[config.mk]
export PLATFORM = asap7
export DESIGN_NAME = temp_sample_ctrl
export DESIGN_NICKNAME = d
export VERILOG_FILES = /design/src/rtl/temp_mon_pkg.sv /design/src/rtl/spi_adc_rx.sv /design/src/rtl/temp_sample_ctrl.sv
export SDC_FILE = /design/constraint.sdc
export NUM_CORES = 1
export LEC_CHECK = 0
export ABC_AREA = 1
export BUFFER_PORTS_ARGS = -buffer_cell BUFx2_ASAP7_75t_R
export CAP_MARGIN = 20
export CORE_MARGIN = 2.5
export CORE_UTILIZATION = 58
export CORNER = BC
export CTS_CLUSTER_DIAMETER = 5
export DETAILED_ROUTE_END_ITERATION = 10
export PLACE_DENSITY = 0.78
export SLEW_MARGIN = 20
export SYNTH_ARGS = -nofsm -noshare
export SYNTH_HDL_FRONTEND = slang
export SYNTH_SLANG_ARGS = --single-unit
[constraint.sdc]
# times in ps, capacitances in fF
create_clock -name clk -period 760 [get_ports clk]
set_clock_uncertainty 20 [all_clocks]
set_input_delay 152 -clock clk [delete_from_list [all_inputs] [get_ports clk]]
set_output_delay 152 -clock clk [all_outputs]
set_load 3 [all_outputs]
[src/rtl/temp_mon_pkg.sv]
// Shared types and frame constants for the temperature monitor: FSM states,
// ADC frame layout and averaging depth.
package temp_mon_pkg;

    typedef enum logic [1:0] {
        IDLE = 2'd0,
        CONV = 2'd1,
        WAIT = 2'd2,
        DONE = 2'd3
    } state_t;

    localparam int unsigned SCLK_PERIODS    = 15;
    localparam int unsigned NULL_IDX        = 2;
    localparam int unsigned DATA_FIRST_IDX  = 3;
    localparam int unsigned DATA_LAST_IDX   = 14;
    localparam int unsigned FRAME_CYCLES    = 2 * SCLK_PERIODS;
    localparam int unsigned SAMPLES_PER_AVG = 4;

    localparam int unsigned SAMPLE_W = DATA_LAST_IDX - DATA_FIRST_IDX + 1;
    localparam int unsigned ACC_W    = 14;
    localparam int unsigned CODE_W   = 8;
    localparam int unsigned IVL_W    = 16;
    localparam int unsigned PH_W     = 5;
    localparam int unsigned CNT_W    = $clog2(SAMPLES_PER_AVG);

    // Code = upper 8 bits of the 12-bit average (sum / 4).
    function automatic logic [CODE_W-1:0] avg_code(input logic [ACC_W-1:0] sum);
        return sum[ACC_W-1 -: CODE_W];
    endfunction

endpackage

[src/rtl/spi_adc_rx.sv]
// SPI ADC frame engine: drives CS_N/SCLK for one 15-period frame and shifts in
// the null bit plus the 12-bit sample, MSB first.
module spi_adc_rx
    import temp_mon_pkg::*;
(
    input  logic                clk,
    input  logic                rst_n,
    input  logic                start,
    input  logic                abort,
    input  logic                adc_miso,
    output logic                adc_cs_n,
    output logic                adc_sclk,
    output logic [SAMPLE_W-1:0] sample,
    output logic                done,
    output logic                null_err
);

    // The first NULL_IDX bits simply fall off the top of this register.
    localparam int unsigned SR_W = SCLK_PERIODS - NULL_IDX;

    logic [PH_W-1:0] phase;
    logic [SR_W-1:0] shreg;
    logic            active;

    // phase n covers cycle n of the frame; SCLK is high on odd phases 1..29
    always_ff @(posedge clk or negedge rst_n) begin
        if (!rst_n) begin
            phase    <= '0;
            shreg    <= '0;
            active   <= 1'b0;
            adc_cs_n <= 1'b1;
            adc_sclk <= 1'b0;
            done     <= 1'b0;
        end else begin
            done <= 1'b0;
            if (abort) begin
                phase    <= '0;
                active   <= 1'b0;
                adc_cs_n <= 1'b1;
                adc_sclk <= 1'b0;
            end else if (start) begin
                phase    <= '0;
                shreg    <= '0;
                active   <= 1'b1;
                adc_cs_n <= 1'b0;
                adc_sclk <= 1'b0;
            end else if (active) begin
                if (adc_sclk) begin
                    shreg <= {shreg[SR_W-2:0], adc_miso};
                end
                if (phase == PH_W'(FRAME_CYCLES)) begin
                    phase    <= '0;
                    active   <= 1'b0;
                    adc_cs_n <= 1'b1;
                    adc_sclk <= 1'b0;
                    done     <= 1'b1;
                end else begin
                    phase    <= phase + PH_W'(1);
                    adc_sclk <= ~phase[0];
                end
            end
        end
    end

    assign sample   = shreg[SAMPLE_W-1:0];
    assign null_err = shreg[SR_W-1];

endmodule

[src/rtl/temp_sample_ctrl.sv]
// Temperature sampling controller: paces SPI ADC conversions, averages four
// accepted samples into an 8-bit code and raises hysteretic limit alarms.
module temp_sample_ctrl
    import temp_mon_pkg::*;
#(
    parameter int unsigned SAMPLE_DIV = 100,
    parameter logic [7:0]  TH_HI      = 8'hC0,
    parameter logic [7:0]  TH_LO      = 8'h20,
    parameter int unsigned HYST       = 4
) (
    input  logic              clk,
    input  logic              rst_n,
    input  logic              ena,
    input  logic              cont,
    input  logic              trig,
    input  logic              adc_miso,
    output logic              adc_cs_n,
    output logic              adc_sclk,
    output logic [CODE_W-1:0] temp_code,
    output logic              temp_valid,
    output logic              alarm_hi,
    output logic              alarm_lo,
    output logic              busy,
    output logic              frame_err
);

    localparam int HI_CLR = int'(TH_HI) - int'(HYST);
    localparam int LO_CLR = int'(TH_LO) + int'(HYST);
    localparam logic [IVL_W-1:0] IVL_LAST = IVL_W'(SAMPLE_DIV - 1);
    localparam logic [CNT_W-1:0] CNT_LAST = CNT_W'(SAMPLES_PER_AVG - 1);

    state_t              state;
    state_t              state_nx;
    logic [IVL_W-1:0]    ivl_cnt;
    logic [ACC_W-1:0]    acc;
    logic [CNT_W-1:0]    acc_cnt;
    logic [SAMPLE_W-1:0] rx_sample;
    logic                rx_done;
    logic                rx_null_err;
    logic                start_c;
    logic                abort_c;
    logic                accept_c;
    logic                reject_c;
    logic [ACC_W-1:0]    sum_c;
    logic [CODE_W-1:0]   code_c;

    assign abort_c = ~ena;

    spi_adc_rx u_rx (
        .clk      (clk),
        .rst_n    (rst_n),
        .start    (start_c),
        .abort    (abort_c),
        .adc_miso (adc_miso),
        .adc_cs_n (adc_cs_n),
        .adc_sclk (adc_sclk),
        .sample   (rx_sample),
        .done     (rx_done),
        .null_err (rx_null_err)
    );

    always_ff @(posedge clk or negedge rst_n) begin
        if (!rst_n) begin
            state <= IDLE;
        end else begin
            state <= state_nx;
        end
    end

    // Next state; a dropped enable overrides everything and lands in IDLE.
    always_comb begin
        state_nx = state;
        accept_c = 1'b0;
        reject_c = 1'b0;
        start_c  = 1'b0;
        case (state)
            IDLE: if (ena && (cont || trig)) state_nx = CONV;
            CONV: begin
                if (rx_done) begin
                    accept_c = ~rx_null_err;
                    reject_c = rx_null_err;
                    state_nx = (!rx_null_err && acc_cnt == CNT_LAST) ? DONE : WAIT;
                end
            end
            WAIT: if (ivl_cnt >= IVL_LAST) state_nx = CONV;
            DONE: state_nx = cont ? WAIT : IDLE;
            default: state_nx = IDLE;
        endcase
        if (!ena) begin
            state_nx = IDLE;
            accept_c = 1'b0;
            reject_c = 1'b0;
        end
        start_c = (state_nx == CONV) && (state != CONV);
    end

    assign sum_c  = acc + ACC_W'(rx_sample);
    assign code_c = avg_code(sum_c);

    // Interval pacing, accumulation, result/alarm update and error flag.
    always_ff @(posedge clk or negedge rst_n) begin
        if (!rst_n) begin
            ivl_cnt    <= '0;
            acc        <= '0;
            acc_cnt    <= '0;
            temp_code  <= '0;
            temp_valid <= 1'b0;
            alarm_hi   <= 1'b0;
            alarm_lo   <= 1'b0;
            busy       <= 1'b0;
            frame_err  <= 1'b0;
        end else begin
            temp_valid <= 1'b0;
            busy       <= (state_nx != IDLE);
            if (!ena) begin
                ivl_cnt <= '0;
                acc     <= '0;
                acc_cnt <= '0;
            end else begin
                if (start_c) begin
                    ivl_cnt <= '0;
                end else if (state == IDLE) begin
                    ivl_cnt <= '0;
                end else begin
                    ivl_cnt <= ivl_cnt + IVL_W'(1);
                end
                if (accept_c) begin
                    if (state_nx == DONE) begin
                        acc        <= '0;
                        acc_cnt    <= '0;
                        temp_code  <= code_c;
                        temp_valid <= 1'b1;
                        if (code_c >= TH_HI) begin
                            alarm_hi <= 1'b1;
                        end else if (int'(code_c) < HI_CLR) begin
                            alarm_hi <= 1'b0;
                        end
                        if (code_c <= TH_LO) begin
                            alarm_lo <= 1'b1;
                        end else if (int'(code_c) > LO_CLR) begin
                            alarm_lo <= 1'b0;
                        end
                    end else begin
                        acc     <= sum_c;
                        acc_cnt <= acc_cnt + CNT_W'(1);
                    end
                end
            end
            if (state == IDLE && trig) begin
                frame_err <= 1'b0;
            end else if (reject_c) begin
                frame_err <= 1'b1;
            end
        end
    end

endmodule

# Yosys cells after proc, flatten, opt, wreduce, memory -nomap -nowiden
# Cells that the tools add are included.
# totals
input_bits	6
out_inout_bits	15
word_cells	110
regBits	69
# op_classes
n_addsub	4
reduce_logical	18
mux	54
n_eq_ne	11
magnitude_cmp	5
bitwise	2
# ops
operator	count
16-bit 2-to-1 mux	3
14-bit 2-to-1 mux	3
13-bit 2-to-1 mux	3
1-bit 2-to-1 mux	32
5-bit 2-to-1 mux	4
16-bit by 1-bit adder with 16-bit output (second input constant)	1
16-bit by 7-bit >= comparator with 1-bit output (second input constant)	1
2-bit 2-to-1 mux	8
14-bit by 12-bit adder with 14-bit output	1
2-bit nonzero test	6
2-bit equality test (second input constant)	4
8-bit >= comparator (second input constant)	1
8-bit by 6-bit greater-than comparator with 1-bit output (second input constant)	1
8-bit by 6-bit <= comparator with 1-bit output (second input constant)	1
8-bit < comparator (second input constant)	1
2-bit case mux with 4 select lines	1
4-bit AND reduction	2
3-bit by 1-bit != test with 1-bit output (second input constant)	2
3-bit AND reduction	2
5-bit by 1-bit adder with 5-bit output (second input constant)	1
5-bit equality test (second input constant)	1
2-bit by 1-bit equality test with 1-bit output (second input constant)	2
1-bit logical AND	4
2-bit by 1-bit != test with 1-bit output (second input constant)	2
6 further kinds	7

# Logic depth before layout (Yosys ltp)
# Gate-level depths: netlist (run 1).
# depth
ltp_word	10
ltp_mapped	14
depth_no_buf	13

# By module
# Synthesis (run 1) repeated with hierarchy kept, for this count alone.
# unflattened
hier_cells	540
hier_area_um2	71.121
# by_module_without_submodules
module	instances	area_per_inst_um2	cells_each	seq_area_each_um2
temp_sample_ctrl	1	53.902	425	17.817
spi_adc_rx	1	17.219	115	7.961

# Worst setup path before layout (run 1)
# OpenSTA, ideal clock, no wires.
# synth_timing
path_kind	input-to-reg
startpoint	in ena
endpoint	reg acc[2]
setup_time_ps	15.0
setup_slack_ps	442.1
arrival_time_ps	283.0
required_ps	725.0
path_buffers	0
cell_stages	5
cell_sequence	INVx1 NOR2x1 INVx1 OA21x2 AO32x1
# synth_between
elab_chain_cells	8
elab_cells_between_ends	10
cone_classes	eq/ne: 2; mux: 7; reduce/logical: 1
# synth_lines
item	line	source
from (decl)	temp_sample_ctrl.sv:13	input logic ena,
1-bit logical AND	temp_sample_ctrl.sv:77	IDLE: if (ena && (cont || trig)) state_nx = CONV;
2-bit 2-to-1 mux	temp_sample_ctrl.sv:77	
2-bit case mux with 4 select lines	temp_sample_ctrl.sv:76	case (state)
2-bit 2-to-1 mux	temp_sample_ctrl.sv:89	if (!ena) begin
2-bit equality test	temp_sample_ctrl.sv:128	if (state_nx == DONE) begin
14-bit 2-to-1 mux	temp_sample_ctrl.sv:128	
14-bit 2-to-1 mux	temp_sample_ctrl.sv:127	if (accept_c) begin
14-bit 2-to-1 mux	temp_sample_ctrl.sv:115	if (!ena) begin
to (signal assigned)	temp_sample_ctrl.sv:144	acc <= sum_c;
to (decl)	temp_sample_ctrl.sv:35	logic [ACC_W-1:0] acc;
# Several ways; a longest one is shown, not always the timed one. The select of a mux whose other input is x is not followed.
# A chain may end at the register's enable or synchronous reset.

# Final worst setup path (run 1)
# layout_timing
startpoint	reg u_rx.adc_sclk
endpoint	out adc_sclk
# layout_lines
item	line	source
from (decl)	spi_adc_rx.sv:12	output logic adc_sclk,
from (signal assigned)	spi_adc_rx.sv:59	adc_sclk <= ~phase[0];
to (decl)	temp_sample_ctrl.sv:18	output logic adc_sclk,
# No word-level cell between the ends.

==> results.ini, run 1 <==
[clocking]
post-cts-setup-buffers=0
clockRootBuffer=BUFx2
htreeDepth=3
postCtsHoldBufs=0
ctsResizeCount=0
cts_tree=done
cts.clk_slew.worst_paths_ps=24
insertion_delay_ps=46
cts_buffer_depth=2
cts_sinks=68
cts_buffers=9

[placement]
place.gp.congestion=0.559
portBuffers=20
hpwlAfterDp_um=897

[synth]
syn_area_per_cell_um2=0.132
synth_compound_area_frac=0.197
synth_comb_area_leader=simple AND/OR/NAND/NOR gates
async_flop_share=1.00
synthXorXnorAreaFrac=0.0617
netlist_instances=492
synthAdderAreaFrac=0.00514
yosysWarnings=1
synthTopCellsByCount=INVx1, DFFASRHQNx1, NOR2x1
synth_top_area_share=0.395
synth.most_common_cell=INVx1
synth_area_leaders=DFFASRHQNx1, NOR2x1, NAND2x1, INVx1, AOI21x1
synthSimpleGateAreaFrac=0.263
yosys.area.top_type=DFFASRHQNx1
synth-seq-cells=68
ys.flop_type=DFFASRHQNx1
synth_seq_area_share=0.395
yosysUniqueCellTypes=35
synth_area_um2=65.2

[route]
m2_length_um=427
dr_wl_m3_um=567
viasPerCell=6.48
wl_m4_um=96
drc=0
ant_nets=0
totalWireLength_um=1100
vias=4286
post_drt_wl_per_cell_um=1.67
first_iter_violations=73
drt_pass1_iterations=3

[setup_path]
cp_max_fo=6
cp_top_family=flip-flops
worstPathCellList=INVx1 -> BUFx2
rrSetupSlack_ps=451
crit_required_ps=588
cp-end-kind=primary output
crit_arrival_ps=151
slowest_delay_ps=62
critPathKind=reg2out
slowest_stage=DFFASRHQNx1
crit_buf_inv=2
worst_setup_path_start_kind=register

[grt]
grt_max_degree=40
grt_pass1_wl_um=1840
top_usage_layer=M2
use_m3=0.115
use_m4=0.0165
first_global_vias=3872
grt_use_m2=0.131
grt_overflow=0
track_usage=0.0562

[timing]
period_needed_ps=323
finalCritPeriodShare=0.425
fmax_ghz=3.09
tns_ps=0
slew_headroom=0.658
worstMarginPinSlew_ps=109
rsz0062_at_grt=no
setup_violations=0
slew_viol_final=0
timing.final.hold_violations=0

[final_layout]
antenna_cells=0
drive_above_1_share=0.210
area_growth_pct=11.4
finalNetCount=587

[run]
drv_cap=0

[power_and_ir_drop]
peakVddDrop_mv=1.29
pwr-share-comb=0.164
clock_power_share=0.431
cellPowerDensity_mw_per_mm2=3060
switching_share=0.350
switchingPower_mw=0.0779
power_mw=0.222
power_frac_seq=0.405
power.leakage_nw=35.6
p_int_mw=0.145

[floorplanning]
std_cell_rows=38
core_um2=108
die-area_um2=243
die_y_um=15.6
ios=21
initial_core_util=0.603
die_w_um=15.6

[outcome]
run_status=complete, no violations

[worst_hold_path]
hold_path_class=reg2reg

## power groups by stage
stage,registers (mW),clock network [mW],logic (mW)
floorplan,0.0908,0,0.0314
global placement,0.0925,0,0.0363
detailed placement,0.0927,0,0.0367
CTS,0.0900,0.0968,0.0368
global route,0.0905,0.101,0.0388
finish,0.0900,0.0959,0.0365
## cells by family after synthesis
| kind of cell | after synthesis |
|---|---|
| other | 1 |
| adder cells (fa/ha/maj) | 2 |
| buffers and inverters | 100 |
| flip-flops | 68 |
| AO/OA/AOI/OAI | 114 |
| AND/OR/NAND/NOR | 182 |
| XOR/XNOR | 25 |
## per-stage QoR
step	hold slack [ps]	setup slack, ps	utilization	instance area [µm²]	std cells
6_report	18.8	437	0.672	72.6	661
5_1_grt	21.5	426	0.672	72.6	661
4_1_cts	19.0	434	0.672	72.6	661
3_5_place_dp	18.9	394	0.656	70.9	645
3_3_place_gp	18.9	399	0.656	70.9	645
2_1_floorplan	17.1	442	-	68.1	559
## sequential cells by signal, indices dropped and copies added, names as in the netlist, 2 cells and up
signal / cells
u_rx.shreg: 13
ivl_cnt: 16
acc: 14
temp_code: 8
state: 2
u_rx.phase: 4
acc_cnt: 2
## layout by cell type (no fill, tap or decap)
master	n
INVx2	5
BUFx3	1
NAND3x1	6
NOR2x2	5
OA21x2	14
NAND2x2	4
AND4x1	1
XNOR2x2	6
TIEHIx1	68
MAJx2	1
AOI21x1	29
AO32x1	1
XOR2x1	1
DFFASRHQNx1	68
FAx1	1
BUFx8	2
AO22x1	5
BUFx2	30
AOI22x1	2
AO21x1	27
INVx3	1
OAI21x1	25
XOR2x2	18
INVx1	83
OA31x2	1
OR2x2	1
OAI22x1	9
AND2x2	30
NOR2x1	58
BUFx12	2
AND5x1	1
AND3x1	28
OR5x1	1
INVx4	2
AOI211x1	1
NAND2x1	44
NOR3x1	3
## area by class of cell
cell class                      count  area (µm²)
Tap cell                           76        2.22
Inverter                           89        4.01
Fill cell                         601        35.4
Clock buffer                       14        1.55
Timing Repair Buffer               21        1.55
Multi-Input combinational cell    323        34.4
Tie cell                           68        2.97
Clock inverter                      2       0.160
Sequential cell                    68        25.8
## routing by layer
layer	part of all wire	vias up
M1	-	1663
M2	0.39	2398
M3	0.51	212
M4	0.087	13
M5	0.011	0
M6	0	0
M7	0	-
## path summary, 6_finish.rpt
path | end | from | cells past startpoint
min reg2reg | frame_err$_DFFE_PN0P_ | frame_err$_DFFE_PN0P_ | 1
min in group asynchronous | u_rx.shreg[1]$_DFFE_PN0P_ | rst_n | 1
min | frame_err$_DFFE_PN0P_ | frame_err$_DFFE_PN0P_ | 1
max | adc_sclk | u_rx.adc_sclk$_DFFE_PN0P_ | 2
max in group asynchronous | ivl_cnt[6]$_DFF_PN0_ | rst_n | 2
max reg2reg | alarm_lo$_DFFE_PN0P_ | u_rx.shreg[1]$_DFFE_PN0P_ | 13
Power figures use the tool's default switching activity.
==> run 2, diff against run 1 <==
--- a/config.mk
+++ b/config.mk
@@ -5,7 +5,7 @@
 export SDC_FILE = /design/constraint.sdc
 export NUM_CORES = 1
 export LEC_CHECK = 0
-export ABC_AREA = 1
+export ABC_AREA = 0
 export BUFFER_PORTS_ARGS = -buffer_cell BUFx2_ASAP7_75t_R
 export CAP_MARGIN = 20
 export CORE_MARGIN = 2.5
==> constraint.sdc (replaced) <==
# times in ps, capacitances in fF
create_clock -name clk -period 330 [get_ports clk]
set_clock_uncertainty 20 [all_clocks]
set_input_delay 66 -clock clk [delete_from_list [all_inputs] [get_ports clk]]
set_output_delay 66 -clock clk [all_outputs]
set_load 3 [all_outputs]
==> run 2 against run 1 <==
Against the previous run: clock power increased by 110%; combinational power increased to 8.8 times the previous value; count of clock-buffer cells in the layout shrank 5; worst hold slack worse by 8.8 ps; critical endpoint is now ivl_cnt[14]$_DFF_PN0_.
==> results.ini, run 2 <==
[outcome]
run_status=complete, no violations  ; unchanged

[synth]
syn_area_per_cell_um2=0.143  ; was 0.132 µm²
yosys.area.top_type=DFFASRHQNx1  ; unchanged
synth_area_leaders=DFFASRHQNx1, NAND2x1, OA211x2, BUFx2, INVx1  ; was DFFASRHQNx1, NOR2x1, NAND2x1, INVx1, AOI21x1
netlist_instances=464  ; was 492
synth_area_um2=66.3  ; was 65.2 µm²
synthTopCellsByCount=DFFASRHQNx1, INVx1, NAND2x1  ; was INVx1, DFFASRHQNx1, NOR2x1
yosysWarnings=1  ; unchanged
synth.most_common_cell=DFFASRHQNx1  ; was INVx1
async_flop_share=1.00  ; unchanged
synth_seq_area_share=0.389  ; was 0.395
synth_top_area_share=0.389  ; was 0.395
yosysUniqueCellTypes=44  ; was 35
ys.flop_type=DFFASRHQNx1  ; unchanged
synth-seq-cells=68  ; unchanged

[route]
wl_m4_um=123  ; was 96 µm
drt_pass1_iterations=4  ; was 3
drc=0  ; unchanged
post_drt_wl_per_cell_um=1.94  ; was 1.67 µm
ant_nets=0  ; unchanged
first_iter_violations=161  ; was 73
dr_wl_m3_um=629  ; was 567 µm
totalWireLength_um=1190  ; was 1100 µm
m2_length_um=416  ; was 427 µm
vias=4534  ; was 4286
viasPerCell=7.35  ; was 6.48

[final_layout]
top_register=ivl_cnt  ; unchanged
layout_common_cells=DFFASRHQNx1, TIEHIx1, INVx1  ; was INVx1, DFFASRHQNx1, TIEHIx1
stdcell_count=617  ; was 661
finalNetCount=543  ; was 587
n_fill_cell=576  ; was 601
area_growth_pct=9.88  ; was 11.4%
antenna_cells=0  ; unchanged
reg_top3=ivl_cnt: 16 flops, acc: 14 flops, u_rx.shreg: 13 flops  ; unchanged
multi_input_area_um2=35.4  ; was 34.4 µm²
register_area_um2=25.8  ; unchanged
drive_above_1_share=0.303  ; was 0.210
largest_register_ffs=16  ; unchanged

[clocking]
ctsResizeCount=0  ; unchanged
postCtsHoldBufs=0  ; unchanged
cts_sinks=68  ; unchanged
cts_buffer_depth=2  ; unchanged
post-cts-setup-buffers=0  ; unchanged
cts_buffers=9  ; unchanged
clockRootBuffer=BUFx4  ; was BUFx2
cts_tree=done  ; unchanged
cts.clk_slew.worst_paths_ps=17  ; was 24 ps
htreeDepth=3  ; unchanged
insertion_delay_ps=48  ; was 46 ps

[placement]
place_ws_ps=38.2  ; was 394 ps
hpwlAfterDp_um=897  ; about the same
place.gp.congestion=0.553  ; was 0.559
placedCellCount=601  ; was 645
portBuffers=20  ; unchanged

[grt]
grt_overflow=0  ; unchanged
track_usage=0.0595  ; was 0.0562
first_global_vias=4129  ; was 3872
grt_max_degree=28  ; was 40
grt_pass1_wl_um=1960  ; was 1840 µm

[setup_path]
r2r-start=ivl_cnt[0]$_DFF_PN0_  ; was u_rx.shreg[1]$_DFFE_PN0P_
crit_arrival_ps=309  ; was 151 ps
critPathKind=reg2reg  ; was reg2out
crit_buf_inv=0  ; was 2
rrSetupSlack_ps=35  ; was 451 ps
cp_top_family=simple AND/OR/NAND/NOR gates  ; was flip-flops
cp-end-kind=register  ; was primary output
slowest_stage=DFFASRHQNx1  ; unchanged
cp_max_fo=6  ; unchanged
worstPathCellList=OR5x1 -> OR2x6 -> OR4x2 -> OR4x2 -> OR2x6 -> XOR2x2 -> AND2x2  ; was INVx1 -> BUFx2
slowest_delay_ps=58  ; was 62 ps
rr_worst_depth=7  ; was 13
worst_setup_path_start_kind=register  ; unchanged
r2r-end=ivl_cnt[14]$_DFF_PN0_  ; was alarm_lo$_DFFE_PN0P_
crit_required_ps=344  ; was 588 ps

[power_and_ir_drop]
cellPowerDensity_mw_per_mm2=11400  ; was 3060 mW/mm²
peakVddDrop_mv=4.69  ; was 1.29 mV
power.leakage_nw=36.7  ; was 35.6 nW

[floorplanning]
ios=21  ; unchanged
initial_core_util=0.607  ; was 0.603
std_cell_rows=38  ; unchanged
die_w_um=15.7  ; was 15.6 µm
die_y_um=15.7  ; was 15.6 µm
core_um2=109  ; was 108 µm²
die-area_um2=246  ; was 243 µm²

[timing]
setup_ws_ps=34.8  ; was 437 ps
slew_viol_final=0  ; unchanged
rsz0062_at_grt=no  ; unchanged
tns_ps=0  ; unchanged
setup_violations=0  ; unchanged
timing.final.hold_violations=0  ; unchanged
worstMarginPinSlew_ps=99.9  ; was 109 ps
slew_headroom=0.688  ; was 0.658
finalCritPeriodShare=0.895
period_needed_ps=295
fmax_ghz=3.39

[run]
drv_cap=0  ; unchanged

[worst_hold_path]
hold_path_class=in2async  ; was reg2reg

## run 2: logic make-up after synthesis
kind of cell	count (synthesis)	share of synthesized area
flops	68	0.389
simple gates	156	0.226
buf+inv	88	0.0761
other cells	1	0.000660
compound gates	121	0.236
fa+ha+maj	4	0.00902
xor+xnor	26	0.0629
## run 2: routing by layer
| layer | track usage | up-vias | part of all wire |
|---|---|---|---|
| M4 | 0.0142 | 23 | 0.10 |
| M2 | 0.132 | 2529 | 0.35 |
| M1 | - | 1692 | - |
| M5 | 0.0170 | 0 | 0.022 |
| M3 | 0.124 | 290 | 0.53 |
| M7 | 0 | - | 0 |
| M6 | 0 | 0 | 0 |
## run 2: how the worst max path moves through the flow
stage / end / cells past startpoint / from / slack, ps
CTS: ivl_cnt[14]$_DFF_PN0_ / 7 / ivl_cnt[0]$_DFF_PN0_ / 36
global route: alarm_lo$_DFFE_PN0P_ / 9 / u_rx.shreg[1]$_DFFE_PN0P_ / 28
detailed placement: ivl_cnt[14]$_DFF_PN0_ / 7 / ivl_cnt[0]$_DFF_PN0_ / 38
floorplan: ivl_cnt[14]$_DFF_PN0_ / 7 / ivl_cnt[0]$_DFF_PN0_ / 45
finish: ivl_cnt[14]$_DFF_PN0_ / 7 / ivl_cnt[0]$_DFF_PN0_ / 35
global placement: ivl_cnt[14]$_DFF_PN0_ / 7 / ivl_cnt[0]$_DFF_PN0_ / 42
## run 2: cell type report
| class | count | share of cell area |
|---|---|---|
| sequential | 68 | 0.354 |
| timing repair buffer | 31 | 0.0340 |
| tap | 76 | 0.0304 |
| clock buffer | 9 | 0.0126 |
| tie | 68 | 0.0408 |
| multi-input combinational | 307 | 0.486 |
| clock inverter | 7 | 0.0112 |
| inverter | 51 | 0.0306 |
## run 2: power breakdown
group / internal [mW] / total [mW] / switching (mW) / leakage [nW]
Sequential: 0.237 / 0.305 / 0.0683 / 7.02
Clock: 0.0788 / 0.206 / 0.127 / 1.14
Combinational: 0.158 / 0.321 / 0.164 / 28.6
## run 2: per-stage QoR
stage	hold slack (ps)	utilization	power (mW)	area, µm²
final	9.97	0.667	0.832	72.8
after global routing	10.7	0.667	0.860	72.8
after CTS	11.3	0.667	0.833	72.8
after detailed placement	28.1	0.651	0.629	71.1
after global placement	27.9	0.651	0.625	71.1
after floorplan	20.2	-	0.600	69.2
==> run 3, diff against run 2 <==
--- a/config.mk
+++ b/config.mk
@@ -14,7 +14,6 @@
 export CTS_CLUSTER_DIAMETER = 5
 export DETAILED_ROUTE_END_ITERATION = 10
 export PLACE_DENSITY = 0.78
-export SLEW_MARGIN = 20
 export SYNTH_ARGS = -nofsm -noshare
 export SYNTH_HDL_FRONTEND = slang
 export SYNTH_SLANG_ARGS = --single-unit
==> constraint.sdc (replaced) <==
# times in ps, capacitances in fF
create_clock -name clk -period 370 [get_ports clk]
set_clock_uncertainty 20 [all_clocks]
set_input_delay 74 -clock clk [delete_from_list [all_inputs] [get_ports clk]]
set_output_delay 74 -clock clk [all_outputs]
set_load 3 [all_outputs]
==> run 3 against run 2 <==
Against the previous run: critical path depth increased by 2; worst hold slack better by 13 ps; non-clock buffer count is 5 lower; critical endpoint is now alarm_lo$_DFFE_PN0P_; cell count decreased by 0.81%; largest power group is now sequential cells; clock power grew 6%; wire length shrank 3.0%; combinational power decreased by 14%; largest cell class unchanged.
==> results.ini, run 3 (same netlist as run 2, synthesis figures left out) <==
[outcome]
run_status=complete, no violations  ; unchanged

[timing]
fmax_ghz=3.29  ; was 3.39 GHz
tns_ps=0  ; unchanged
rsz0062_at_grt=no  ; unchanged
slew_headroom=0.616  ; was 0.688
setup_violations=0  ; unchanged
period_needed_ps=304  ; was 295 ps
setup_ws_ps=65.9  ; was 34.8 ps
slew_viol_final=0  ; unchanged
timing.final.hold_violations=0  ; unchanged
worstMarginPinSlew_ps=123  ; was 99.9 ps
finalCritPeriodShare=0.822  ; was 0.895
whs_ps=23.4  ; was 9.97 ps

[route]
post_drt_wl_per_cell_um=1.89  ; was 1.94 µm
viasPerCell=7.22  ; was 7.35
drt_pass1_iterations=4  ; unchanged
ant_nets=0  ; unchanged
vias=4419  ; was 4534
first_iter_violations=138  ; was 161
drc=0  ; unchanged
totalWireLength_um=1160  ; was 1190 µm

[power_and_ir_drop]
power_frac_seq=0.358  ; was 0.366
switching_share=0.394  ; was 0.431
pwr-share-comb=0.359  ; was 0.386
cellPowerDensity_mw_per_mm2=10600  ; was 11400 mW/mm²
power.leakage_nw=36.6  ; was 36.7 nW
p_int_mw=0.468  ; was 0.473 mW
clock_power_share=0.283  ; was 0.247
power_mw=0.772  ; was 0.832 mW
peakVddDrop_mv=4.40  ; was 4.69 mV
switchingPower_mw=0.304  ; was 0.359 mW

[setup_path]
cp_max_fo=7  ; was 6
cp-end-kind=register  ; unchanged
rr_worst_depth=9  ; was 7
crit_arrival_ps=317  ; was 309 ps
r2r-end=alarm_lo$_DFFE_PN0P_  ; was ivl_cnt[14]$_DFF_PN0_
worst_setup_path_start_kind=register  ; unchanged
critPathKind=reg2reg  ; unchanged
cp-startpoint=acc[0]$_DFFE_PN0P_  ; was ivl_cnt[0]$_DFF_PN0_
crit_required_ps=383  ; was 344 ps
rrSetupSlack_ps=66  ; was 35 ps
r2r-start=acc[0]$_DFFE_PN0P_  ; was ivl_cnt[0]$_DFF_PN0_

[clocking]
cts_tree=done  ; unchanged
cts_buffer_depth=2  ; unchanged
clockRootBuffer=BUFx4  ; unchanged
post-cts-setup-buffers=0  ; unchanged
cts_buffers=9  ; unchanged
cts_sinks=68  ; unchanged
postCtsHoldBufs=0  ; unchanged
ctsResizeCount=0  ; unchanged
insertion_delay_ps=47  ; was 48 ps
cts.clk_slew.worst_paths_ps=17  ; about the same
htreeDepth=3  ; unchanged

[grt]
grt_overflow=0  ; unchanged
top_usage_layer=M2  ; unchanged
grt_pass1_wl_um=1920  ; was 1960 µm
first_global_vias=3999  ; was 4129
grt_max_degree=36  ; was 28
track_usage=0.0583  ; was 0.0595
grt_use_m2=0.133  ; was 0.132
use_m3=0.120  ; was 0.124
use_m4=0.0153  ; was 0.0142

[final_layout]
layout_common_cells=DFFASRHQNx1, TIEHIx1, INVx1  ; unchanged
top_register=ivl_cnt  ; unchanged
fin_util=0.665  ; was 0.667
stdcell_count=612  ; was 617
reg_top3=ivl_cnt: 16 flops, acc: 14 flops, u_rx.shreg: 13 flops  ; unchanged
largest_register_ffs=16  ; unchanged
finalNetCount=538  ; was 543
drive_above_1_share=0.297  ; was 0.303
final_area_um2=72.6  ; was 72.8 µm²
antenna_cells=0  ; unchanged
n_fill_cell=548  ; was 576
area_growth_pct=9.50  ; was 9.88%

[floorplanning]
ios=21  ; unchanged
initial_core_util=0.607  ; unchanged
core_um2=109  ; unchanged
die_w_um=15.7  ; unchanged
std_cell_rows=38  ; unchanged
die_y_um=15.7  ; unchanged
die-area_um2=246  ; unchanged

[placement]
place_ws_ps=69.8  ; was 38.2 ps
placed_area_um2=70.7  ; was 71.1 µm²
placedCellCount=596  ; was 601
place.gp.congestion=0.540  ; was 0.553
portBuffers=20  ; unchanged
hpwlAfterDp_um=859  ; was 897 µm

[run]
drv_cap=0  ; unchanged

[worst_hold_path]
hold_path_class=in2async  ; unchanged

==> run 3: cell type report <==
type / count / area (µm²) / share of cell area
multi-input combinational: 307 / 35.4 / 0.488
sequential: 68 / 25.8 / 0.355
tie: 68 / 2.97 / 0.0410
inverter: 51 / 2.23 / 0.0307
tap: 76 / 2.22 / 0.0305
timing repair buffer: 26 / 2.04 / 0.0281
clock buffer: 14 / 1.75 / 0.0241
clock inverter: 2 / 0.175 / 0.00241
==> run 3: power groups by stage <==
stage	Sequential [mW]	Combinational (mW)	Clock, mW
after floorplan	0.231	0.305	0
after global placement	0.280	0.274	0
after detailed placement	0.281	0.276	0
after CTS	0.276	0.277	0.223
after global routing	0.280	0.291	0.230
final	0.277	0.277	0.218
==> run 3: routing by layer <==
metal | routed length [µm] | up-vias
M1 | - | 1682
M3 | 600 | 241
M2 | 437 | 2473
M4 | 100 | 23
M7 | 0 | -
M6 | 0 | 0
M5 | 20 | 0
==> run 3: worst max-delay path, cell delays in order (launching register included) <==
cell and delay (ps):
DFFASRHQNx1 63, NOR2x1 19, FAx1 29, OAI21x1 19, AOI211x1 19, OR5x1 21
AND5x1 37, AND3x1 25, OA31x2 19, OA211x2 19
==> run 3: worst max-delay path by stage <==
stage / to / depth (start not counted) / slack, ps
floorplan: ivl_cnt[14]$_DFF_PN0_ / 7 / 85
global placement: alarm_lo$_DFFE_PN0P_ / 9 / 72
detailed placement: alarm_lo$_DFFE_PN0P_ / 9 / 70
CTS: alarm_lo$_DFFE_PN0P_ / 9 / 66
global route: alarm_lo$_DFFE_PN0P_ / 9 / 56
finish: alarm_lo$_DFFE_PN0P_ / 9 / 66
